## config.mk

```make
export PLATFORM = ihp-sg13g2
export DESIGN_NAME = gate_sweep_ctrl
export DESIGN_NICKNAME = d
export VERILOG_FILES = /design/src/rtl/gate_sweep_pkg.sv /design/src/rtl/gate_sweep_ctrl.sv
export SDC_FILE = /design/constraint.sdc
export NUM_CORES = 1
export LEC_CHECK = 0
export ABC_AREA = 1
export ABC_CLOCK_PERIOD_IN_PS = 1930
export BUFFER_PORTS_ARGS = -buffer_cell sg13g2_buf_2
export CAP_MARGIN = 25
export CORE_MARGIN = 22
export CORE_UTILIZATION = 55
export CTS_CLUSTER_SIZE = 5
export DETAILED_ROUTE_END_ITERATION = 12
export PLACE_DENSITY = 0.87
export SETUP_SLACK_MARGIN = 0.15
export SLEW_MARGIN = 20
export SYNTH_ARGS = -nofsm -noshare
export SYNTH_HDL_FRONTEND = slang
export SYNTH_SLANG_ARGS = --single-unit
export TNS_END_PERCENT = 20
```

## constraint.sdc

```tcl
create_clock -name clk -period 1.93 [get_ports clk]
set_clock_uncertainty 0.05 [all_clocks]
set_input_delay 0.193 -clock clk [delete_from_list [all_inputs] [get_ports clk]]
set_output_delay 0.193 -clock clk [all_outputs]
set_load 0.005 [all_outputs]
```

## src/rtl/gate_sweep_pkg.sv

```systemverilog
// Shared types and helpers for the universal-gate sweep sequencer.
// Bit order of the gate bundle: NOT, AND, OR, NAND, NOR, XOR, XNOR.
package gate_sweep_pkg;

  localparam int NUM_GATES = 7;

  localparam int GATE_NOT  = 0;
  localparam int GATE_AND  = 1;
  localparam int GATE_OR   = 2;
  localparam int GATE_NAND = 3;
  localparam int GATE_NOR  = 4;
  localparam int GATE_XOR  = 5;
  localparam int GATE_XNOR = 6;

  typedef enum logic [1:0] {
    IDLE  = 2'd0,
    WAIT  = 2'd1,
    CHECK = 2'd2,
    DONE  = 2'd3
  } state_t;

  function automatic logic [NUM_GATES-1:0] golden(input logic a, input logic b);
    logic [NUM_GATES-1:0] g;
    g            = {NUM_GATES{1'b0}};
    g[GATE_NOT]  = ~a;
    g[GATE_AND]  = a & b;
    g[GATE_OR]   = a | b;
    g[GATE_NAND] = ~(a & b);
    g[GATE_NOR]  = ~(a | b);
    g[GATE_XOR]  = a ^ b;
    g[GATE_XNOR] = ~(a ^ b);
    return g;
  endfunction

  function automatic logic [2:0] popcount7(input logic [6:0] v);
    logic [2:0] c;
    c = 3'd0;
    for (int i = 0; i < 7; i++) begin
      c = c + {2'b00, v[i]};
    end
    return c;
  endfunction

endpackage

```

## src/rtl/gate_sweep_ctrl.sv

```systemverilog
// Hardware sweep of all four (A,B) combinations through a 2-input gate block,
// checking the seven outputs against golden values after a programmable settle.
module gate_sweep_ctrl #(
  parameter int SETTLE    = 1,
  parameter int NUM_GATES = 7
) (
  input  logic                 clk,
  input  logic                 rst_n,
  input  logic                 start,
  input  logic [NUM_GATES-1:0] y_in,
  output logic                 a,
  output logic                 b,
  output logic                 busy,
  output logic                 done,
  output logic                 pass,
  output logic [NUM_GATES-1:0] err_mask,
  output logic [4:0]           err_count
);

  import gate_sweep_pkg::*;

  localparam logic [3:0] SETTLE_LOAD = 4'(SETTLE - 1);

  state_t                 state_r;
  state_t                 state_nx_s;
  logic [1:0]             vec_r;
  logic [3:0]             cnt_r;
  logic                   a_r;
  logic                   b_r;
  logic                   busy_r;
  logic                   done_r;
  logic                   pass_r;
  logic [NUM_GATES-1:0]   err_mask_r;
  logic [4:0]             err_count_r;
  logic [NUM_GATES-1:0]   diff_s;
  logic [4:0]             sum_s;

  // Next-state decode and per-vector mismatch evaluation.
  always_comb begin
    state_nx_s = state_r;
    diff_s     = y_in ^ golden(a_r, b_r);
    sum_s      = err_count_r + {2'b00, popcount7(diff_s)};
    case (state_r)
      IDLE: begin
        if (start) state_nx_s = WAIT;
        else       state_nx_s = IDLE;
      end
      WAIT: begin
        if (cnt_r == 4'd0) state_nx_s = CHECK;
        else               state_nx_s = WAIT;
      end
      CHECK: begin
        if (vec_r == 2'd3) state_nx_s = DONE;
        else               state_nx_s = WAIT;
      end
      DONE:    state_nx_s = IDLE;
      default: state_nx_s = IDLE;
    endcase
  end

  // State, stimulus, settle counter and result accumulation.
  always_ff @(posedge clk or negedge rst_n) begin
    if (!rst_n) begin
      state_r     <= IDLE;
      vec_r       <= 2'd0;
      cnt_r       <= 4'd0;
      a_r         <= 1'b0;
      b_r         <= 1'b0;
      busy_r      <= 1'b0;
      done_r      <= 1'b0;
      pass_r      <= 1'b0;
      err_mask_r  <= {NUM_GATES{1'b0}};
      err_count_r <= 5'd0;
    end else begin
      state_r <= state_nx_s;
      busy_r  <= (state_nx_s == WAIT) || (state_nx_s == CHECK);
      done_r  <= (state_nx_s == DONE);
      case (state_r)
        IDLE: begin
          if (start) begin
            vec_r       <= 2'd0;
            {a_r, b_r}  <= 2'b00;
            cnt_r       <= SETTLE_LOAD;
            pass_r      <= 1'b0;
            err_mask_r  <= {NUM_GATES{1'b0}};
            err_count_r <= 5'd0;
          end
        end
        WAIT: begin
          if (cnt_r != 4'd0) cnt_r <= cnt_r - 4'd1;
        end
        CHECK: begin
          err_mask_r  <= err_mask_r | diff_s;
          err_count_r <= sum_s;
          if (vec_r != 2'd3) begin
            vec_r      <= vec_r + 2'd1;
            {a_r, b_r} <= vec_r + 2'd1;
            cnt_r      <= SETTLE_LOAD;
          end else begin
            // Decide pass on the final count so it is valid in the done cycle.
            pass_r <= (sum_s == 5'd0);
          end
        end
        DONE: begin
          vec_r <= vec_r;
        end
        default: begin
          vec_r <= 2'd0;
        end
      endcase
    end
  end

  assign a         = a_r;
  assign b         = b_r;
  assign busy      = busy_r;
  assign done      = done_r;
  assign pass      = pass_r;
  assign err_mask  = err_mask_r;
  assign err_count = err_count_r;

endmodule

```

### Word level (Yosys, flattened, before mapping)

Index checks and enable logic that the tools add are counted.

* output and inout bits: 17
* input bits: 10
* register bits after elaboration: 25

* equality and inequality tests: 12
* $add $sub $neg: 9
* mux-type cells: 22
* reductions and logical operators: 11
* bitwise logic cells: 9

Operators with widths (count)
* 7-bit case mux with 2 select lines: 1
* 3-bit by 1-bit adder with 3-bit output: 4
* 4-bit 2-to-1 mux: 3
* 4-bit case mux with 3 select lines: 1
* 2-bit == test, second input constant: 5
* 2-bit inequality test, second input constant: 5
* 5-bit case mux with 2 select lines: 1
* 2-bit 2-to-1 mux: 4
* 2-bit case mux with 4 select lines: 1
* 7-bit 2-to-1 mux: 1
* 7-bit OR: 1
* 7-bit XOR: 1
* 1-bit case mux with 2 select lines: 3
* 3-bit AND reduction: 2
* 5-bit by 3-bit adder with 5-bit output: 1
* 5-bit zero test: 1
* 1-bit 2-to-1 mux: 5
* 5-bit 2-to-1 mux: 1
* 2-bit by 1-bit == test with 1-bit output, second input constant: 2
* 4-bit zero test: 1
* 1-bit inverter: 4
* 2-bit case mux with 2 select lines: 1
* 4-bit AND reduction: 1
* 4-bit nonzero test: 1
* 12 further kinds: 12

### Longest topological paths before layout

Gate-level depths: netlist of run 1.

* depth after elaboration: 13
* gate-level depth with buffers: 25

### Least setup slack after synthesis of run 1

No wires, ideal clock.

* kind: reg-to-reg
* from: register vec_r[1]
* to: register pass_r (netlist: pass)
* buffers on the path: 0
* library setup time: 118 ps
* arrival: 1547 ps
* slack: 215 ps
* stages on the path, launching flop included: 20
* clock period less this slack: 1715 ps
* cells stage by stage: dfrbpq_1 -> nor2_2 -> xor2_1 -> nand2b_1 -> nand3_1 -> nand3_1 -> nand3_1 -> nand3_1 -> nand2_2 -> nor2b_2 -> nand2_1 -> nand2_2 -> nand2_2 -> nand2_2 -> nand2_2 -> nand2_1 -> nand2_1 -> nand2_1 -> nand2_1 -> nand2_1

* cells in the longest elaborated chain, start to end: 3

Ends and longest elaborated chain
* from (decl): RTL line gate_sweep_ctrl.sv:26 `logic [1:0] vec_r;`
* from (signal assigned): RTL line gate_sweep_ctrl.sv:96 `vec_r <= vec_r + 2'd1;`
* from (signal assigned): RTL line gate_sweep_ctrl.sv:105 `vec_r <= vec_r;`
* 2-bit inequality test: RTL line gate_sweep_ctrl.sv:95 `if (vec_r != 2'd3) begin`
* 2-bit inequality test (no line)
* 3-bit AND reduction (no line)
* to (signal assigned): RTL line gate_sweep_ctrl.sv:101 `pass_r <= (sum_s == 5'd0);`
* to (decl): RTL line gate_sweep_ctrl.sv:32 `logic pass_r;`

Every way passes these cells.
A chain may end at the register's enable or synchronous reset.

### Worst setup path in the final report of run 1

Same ends and word-level chain as after synthesis.

==> results of run 1 <==
==> what timing repair did <==
item                       in CTS  in global routing
setup buffers                   9                  5
gates resized for setup        10                  3
setup endpoints to repair       5                  6
pin swaps                      10                 11
==> placed cells by master, fill, tap and decap left out, types with 2 or more instances in the layout <==
cell type / Yosys / final
nor2b_1: 2 / 2
buf_1: 0 / 18
nor2_1: 11 / 11
o21ai_1: 17 / 17
nand2_1: 42 / 34
nand2_2: 6 / 14
buf_2: 0 / 33
xnor2_1: 8 / 8
nand3_1: 11 / 11
a21oi_2: 1 / 2
a21oi_1: 7 / 6
inv_1: 29 / 30
dfrbpq_2: 0 / 2
dfrbpq_1: 23 / 21
xor2_1: 8 / 8
==> layout make-up <==
class | instances | area, um2 | area share, %
Inverter | 29 | 158 | 5.50
Sequential cell | 23 | 1130 | 39.4
Clock inverter | 1 | 5.44 | 0.190
Timing Repair Buffer | 46 | 385 | 13.4
Multi-Input combinational cell | 120 | 1150 | 39.9
Clock buffer | 5 | 45.4 | 1.58
==> worst max-delay path: cells and delay by family (launching register included) <==
| kind | cells | cell delay, ns |
|---|---|---|
| simple gates | 10 | 1.08 |
| flops | 1 | 0.23 |
| xor+xnor | 3 | 0.49 |
| compound gates | 1 | 0.11 |
==> per-stage QoR <==
stage / setup TNS (ns) / hold slack (ns) / area (um2) / util (%) / cells
final: -0.442 / 0.169 / 2870 / 67.9 / 224
after global routing: -1.09 / 0.168 / 2870 / 67.9 / 224
after CTS: 0 / 0.170 / 2820 / 66.8 / 219
after detailed placement: -0.208 / 0.220 / 2670 / 63.2 / 204
after global placement: 0 / 0.206 / 2670 / 63.2 / 204
after floorplan: 0 / 0.196 / 2390 / - / 172
==> cells by family after synthesis <==
group / Yosys count
and+or+nand+nor: 78
buffers and inverters: 29
AOI/OAI and AO/OA: 26
DFF: 23
xor gates and xnor gates: 16
==> worst paths after layout <==
path / startpoint / end / slack, ns
worst max-delay path: vec_r[1]$_DFFE_PN0P_ / pass$_DFFE_PN0P_ / -0.15
worst min register to register: cnt_r[3]$_DFFE_PN0P_ / cnt_r[3]$_DFFE_PN0P_ / 0.24
min in group clk: start / vec_r[1]$_DFFE_PN0P_ / 0.22
worst min-delay path: rst_n / state_r[1]$_DFF_PN0_ / 0.17
max in group asynchronous: rst_n / err_mask[2]$_DFFE_PN0P_ / 1.35
worst max register to register: vec_r[1]$_DFFE_PN0P_ / pass$_DFFE_PN0P_ / -0.15
==> sequential cells by signal, indices dropped and copies added (netlist names), 2 cells and up <==
signal and cells:
err_mask 7, err_count 5, cnt_r 4, state_r 2
==> metal layers <==
| metal | vias up | wire, um |
|---|---|---|
| Metal2 | 621 | 2890 |
| Metal3 | 66 | 2010 |
| Metal5 | - | 0 |
| Metal4 | 0 | 367 |
| Metal1 | 663 | - |
==> impl_results.md, run 1 <==
* Status: finished with violations
* Failing checks: setup timing
* Starting Density at about 57%
* Clock root buffer master: buf_2
* Metal4 GRT Util at less than 1%
* GRT Metal3 Usage at under 10%
* Crit path time final at 2.08 ns
* Worst slack, placed at -0.0856 ns
* TAP cells at 0
* Die Span Y at roughly 110 um
* Synth Net Count at about 180
* Port Buffers at 26
* Maximum clock insertion buffer count at 2
* Starting DRT DRC Count at between 100 and 150
* Avg Cell Area, Syn at 13.9 um2
* Tot GR Track Use at ~6.0%
* CTS tree: built
* Post-route DRC at 0
* Sequence of cells on the critical path: nor2_2 > xor2_1 > nand2b_2 > nand3_1 > nand3_1 > nand3_1 > a21oi_2 > xnor2_1 > xnor2_1 > nand3b_1 > nor2_1 > nor2b_1 > nand2_1 > nand2_1
* Share of the synthesized area in the top cell type at a little under half
* Worst setup EP type: flop
* Max Freq at a little under 500 MHz
* Largest family of logic cells by synthesized area: simple AND/OR/NAND/NOR gates
* Crit-path slowest cell: dfrbpq_2
* Max Cap Viol at 0
* Clk slew on worst S/H paths at about 0.08 ns
* Least-Margin Pin Slew at roughly 0.33 ns
* Yosys top cell by area: dfrbpq_1
* Setup Crit Path Kind: flop to flop
* Clk sinks at 23
* # diodes at 0
* Post-DP HPWL at slightly below 4000 um
* H-tree depth at 2
* Most frequent CP cell: nand3_1
* Vias per cell at 6.03
* Drt pass-1 iters at 4
* WL final at ~5300 um
* CP arrival at around 2.1 ns
* Synth area leaders: dfrbpq_1, nand2_1, inv_1
* Hold Path Class: primary input to async pin
* Number of global-route vias before repair at approximately 1200
* Number of fill cells at around 200
* Register area share after synthesis at between 40% and 50%
* Initial antenna violation count at 0
* Final setup violation count at 4
* Die ar. at ~12000 um2
* I/O Pins at 27
* Max-fanout violation count at 0
* Detailed-route via count at ~1400
* Slowest Stage Delay on Critical Path at between 0.2 and 0.25 ns
* First-pass GRT wire length at between 7000 and 8000 um
* Total gr overflow at 0
* Crit path required time at about 2.0 ns
* Mux cell area share after synthesis at 0%
* Compound-Gate Fraction of Synth Area at 10.2%
* Final RePlAce weighted congestion at approximately 0.52
* Synth cell count leaders: nand2_1, inv_1, dfrbpq_1
* Worst r2r path cells at 14
* P&R area growth vs syn at 20.0%
* Worst Setup Start Kind: flop
* Xor and xnor fraction of the mapped netlist area at 9.71%
* Die X-Extent at between 100 and 150 um
* Core Area at 4230 um2
* Slew HR at 87.0%
* Cells after Synth at roughly 170
* Largest net degree at the start of global routing at 9
* Ys Warns at 1
* Seq cells post-synth at 23
* CTS Buf Count at 5
* Hold Fails Final Rpt at 0
* Distinct cell type count after synthesis at 18
* GR peak layer: Metal2
* Simple-gate share of the synthesized area at 26.4%
* Crit path max fanout at 5
* Share of layout cells above drive strength 1 at about a quarter
* Worst-Skew Late Latency at roughly 0.2 ns
* Area of the mapped netlist at 2390 um2
* Count leader, synth: nand2_1
* Metal2 Use GR at around 17%
* Worst setup margin at -0.153 ns
* Final Net Count at roughly 240
* Period utilization at 108%
* CTS Hold Bufs at 0
* Fin. max-slew vios at 0
* Unrepaired setup endpoints after global routing: true
* Post-DR wirelength/cell at ~24 um
* Main synth FF type: dfrbpq_1
* # rows at 17
* Number of routed nets with antenna violations at 0
Power of run 1 is left out: the tool's default activity adds up to more than one toggle a clock period on the data nets, which glitch-free logic cannot reach.
==> inputs of run 2 (changes only) <==
--- a/config.mk
+++ b/config.mk
@@ -14,7 +14,9 @@
 export CTS_CLUSTER_SIZE = 5
 export DETAILED_ROUTE_END_ITERATION = 12
 export PLACE_DENSITY = 0.87
+export REMOVE_ABC_BUFFERS = 1
 export SETUP_SLACK_MARGIN = 0.15
+export SKIP_CTS_REPAIR_TIMING = 1
 export SLEW_MARGIN = 20
 export SYNTH_ARGS = -nofsm -noshare
 export SYNTH_HDL_FRONTEND = slang
==> constraint.sdc (replaced) <==
create_clock -name clk -period 1.93 [get_ports clk]
set_clock_uncertainty 0.05 [all_clocks]
set_input_delay 0.193 -clock clk [delete_from_list [all_inputs] [get_ports clk]]
set_output_delay 0.193 -clock clk [all_outputs]
set_load 0.1 [all_outputs]
==> run 2 against run 1 <==
  * Non-clock buffer count fell by 7
  * Sequential cell count did not move
  * Worst setup slack improved by 0.0050 ns
  * Final area fell by 1.5%
  * Critical path depth rose by 2
  * Global-route usage fell by 0.38 points
  * The flow still finishes with violations (setup timing)
==> impl_results.md, run 2 (synthesis results as in run 1) <==
* Fin. max-slew vios at 0 (unchanged)
* Period utilization at 108% (-0.26 points)
* FF-to-FF setup slack at -0.15 ns (about the same)
* Number of routed nets with antenna violations at 0 (unchanged)
* Worst setup EP type: flop
* I/O Pins at 27 (unchanged)
* Final RePlAce weighted congestion at 0.523 (unchanged)
* Clk slew on worst S/H paths at 0.08 ns (about the same)
* Max FFs per register at 7 (unchanged)
* Sequence of cells on the critical path: nor2_2 > xor2_1 > nand2b_2 > nand3_1 > nand3_1 > nand3_1 > buf_2 > nand3_1 > nand2_2 > nor2b_2 > xnor2_1 > nand3b_1 > nor2_1 > nor2b_1 > nand2_1 > nand2_1
* Final setup violation count at 4 (unchanged)
* Drt pass-1 iters at 4 (unchanged)
* Starting DRT DRC Count at 71 (-38%)
* CTS tree: built
* Post-DP HPWL at 3930 um (unchanged)
* Port Buffers at 26 (unchanged)
* Initial antenna violation count at 0 (unchanged)
* Number of global-route vias before repair at 1192 (-2.5%)
* Design Area, Final at 2830 um2 (-1.5%)
* Most common cell after layout, fill and taps aside: nand2_1
* Slew HR at 87.4% (+0.43 points)
* Slowest Stage Delay on Critical Path at 0.23 ns (about the same)
* Worst r2r path cells at 16 (+2)
* Crit-path slowest cell: dfrbpq_2
* H-tree depth at 2 (unchanged)
* Number of fill cells at 208 (+1.5%)
* CP arrival at 2.11 ns (about the same)
* Setup crit end: pass$_DFFE_PN0P_
* P&R area growth vs syn at 18.2%
* Worst setup margin at -0.148 ns (+0.00498 ns)
* Failing checks: setup timing
* WL final at 4990 um (-5.2%)
* Max Freq at 481 MHz (+0.24%)
* Die X-Extent at 110 um (unchanged)
* Total gr overflow at 0 (unchanged)
* Cell Area, Placed at 2670 um2 (unchanged)
* Final Net Count at 228 (-3.0%)
* Crit path max fanout at 5 (unchanged)
* # diodes at 0 (unchanged)
* Vias per cell at 6.02 (-0.14%)
* # rows at 17 (unchanged)
* Worst Setup Start Kind: flop
* Clock root buffer master: buf_2
* Die Span Y at 110 um (unchanged)
* Post-DR wirelength/cell at 23.0 um (-2.1%)
* Reg-to-reg endpoint: pass$_DFFE_PN0P_
* Die ar. at 12100 um2 (unchanged)
* R2r startpoint: vec_r[1]$_DFFE_PN0P_
* Starting Density at 56.6% (unchanged)
* Tot GR Track Use at 5.57% (-0.38 points)
* Least-Margin Pin Slew at 0.315 ns (-0.0107 ns)
* Critical Path Start: vec_r[1]$_DFFE_PN0P_
* Crit path required time at 1.96 ns (about the same)
* Crit path time final at 2.08 ns (-0.00498 ns)
* TAP cells at 0 (unchanged)
* Core Area at 4230 um2 (unchanged)
* Detailed-route via count at 1306 (-3.3%)
* First-pass GRT wire length at 7450 um (-5.5%)
* Largest net degree at the start of global routing at 9 (unchanged)
* Share of layout cells above drive strength 1 at 24.0% (-0.14 points)
* Max Cap Viol at 0 (unchanged)
* Clk sinks at 23 (unchanged)
* Maximum clock insertion buffer count at 2 (unchanged)
* Hold Fails Final Rpt at 0 (unchanged)
* Status: finished with violations
* Unrepaired setup endpoints after global routing: true
* Hold Path Class: primary input to async pin
* Setup Crit Path Kind: flop to flop
* Worst-Skew Late Latency at 0.20 ns (about the same)
* Max-fanout violation count at 0 (unchanged)
* CTS Buf Count at 5 (unchanged)
* Post-route DRC at 0 (unchanged)
* Commonest cells after routing, fill and taps aside: nand2_1, buf_2, inv_1, dfrbpq_1, o21ai_1
* Most frequent CP cell: nand3_1
## run 2: cell types whose count changed in the layout (fill, tap and decap cells not counted), sizes merged
cell  change
buf       -7
## run 2: how the worst min path moves through the flow
stage	start	to	slack (ns)	depth (start not counted)
floorplan	cnt_r[3]$_DFFE_PN0P_	cnt_r[3]$_DFFE_PN0P_	0.20	2
global placement	cnt_r[3]$_DFFE_PN0P_	cnt_r[3]$_DFFE_PN0P_	0.21	2
detailed placement	cnt_r[3]$_DFFE_PN0P_	cnt_r[3]$_DFFE_PN0P_	0.22	2
CTS	rst_n	state_r[1]$_DFF_PN0_	0.17	1
global route	rst_n	state_r[1]$_DFF_PN0_	0.17	1
finish	rst_n	state_r[1]$_DFF_PN0_	0.17	1
## run 2: layer usage
layer / global-route usage [%] / vias up / wire length [um]
Metal1: - / 649 / -
Metal2: 15.3 / 588 / 2740
Metal3: 7.91 / 69 / 1960
Metal4: 0.0798 / 0 / 294
Metal5: 0 / - / 0
## run 2: cell type report
| cell class | instances | area [um2] | share of cell area [%] |
|---|---|---|---|
| repair buffers | 39 | 348 | 12.3 |
| flip-flops and latches | 23 | 1130 | 40.0 |
| clock inverters | 1 | 5.44 | 0.193 |
| clock buffers | 5 | 45.4 | 1.60 |
| inverters | 29 | 158 | 5.58 |
| multi-input cells | 120 | 1140 | 40.3 |
## run 2: per-stage QoR
step | utilization, % | hold WS (ns) | instances | setup WS (ns) | TNS, ns
2_1_floorplan | - | 0.196 | 172 | -0.143 | -0.373
3_3_place_gp | 63.2 | 0.206 | 204 | 0.0592 | 0
3_5_place_dp | 63.2 | 0.220 | 204 | -0.0856 | -0.208
4_1_cts | 64.4 | 0.170 | 210 | -0.134 | -0.389
5_1_grt | 66.9 | 0.167 | 217 | -0.293 | -0.962
6_report | 66.9 | 0.167 | 217 | -0.148 | -0.425
## run 2: critical path: cells and delay by family (launching register included)
family                    cells  cell delay (ns)
and+or+nand+nor              13             1.23
buffers and inverters         1             0.12
DFF                           1             0.23
xor gates and xnor gates      2             0.32
Power of run 2 is left out for the same reason.
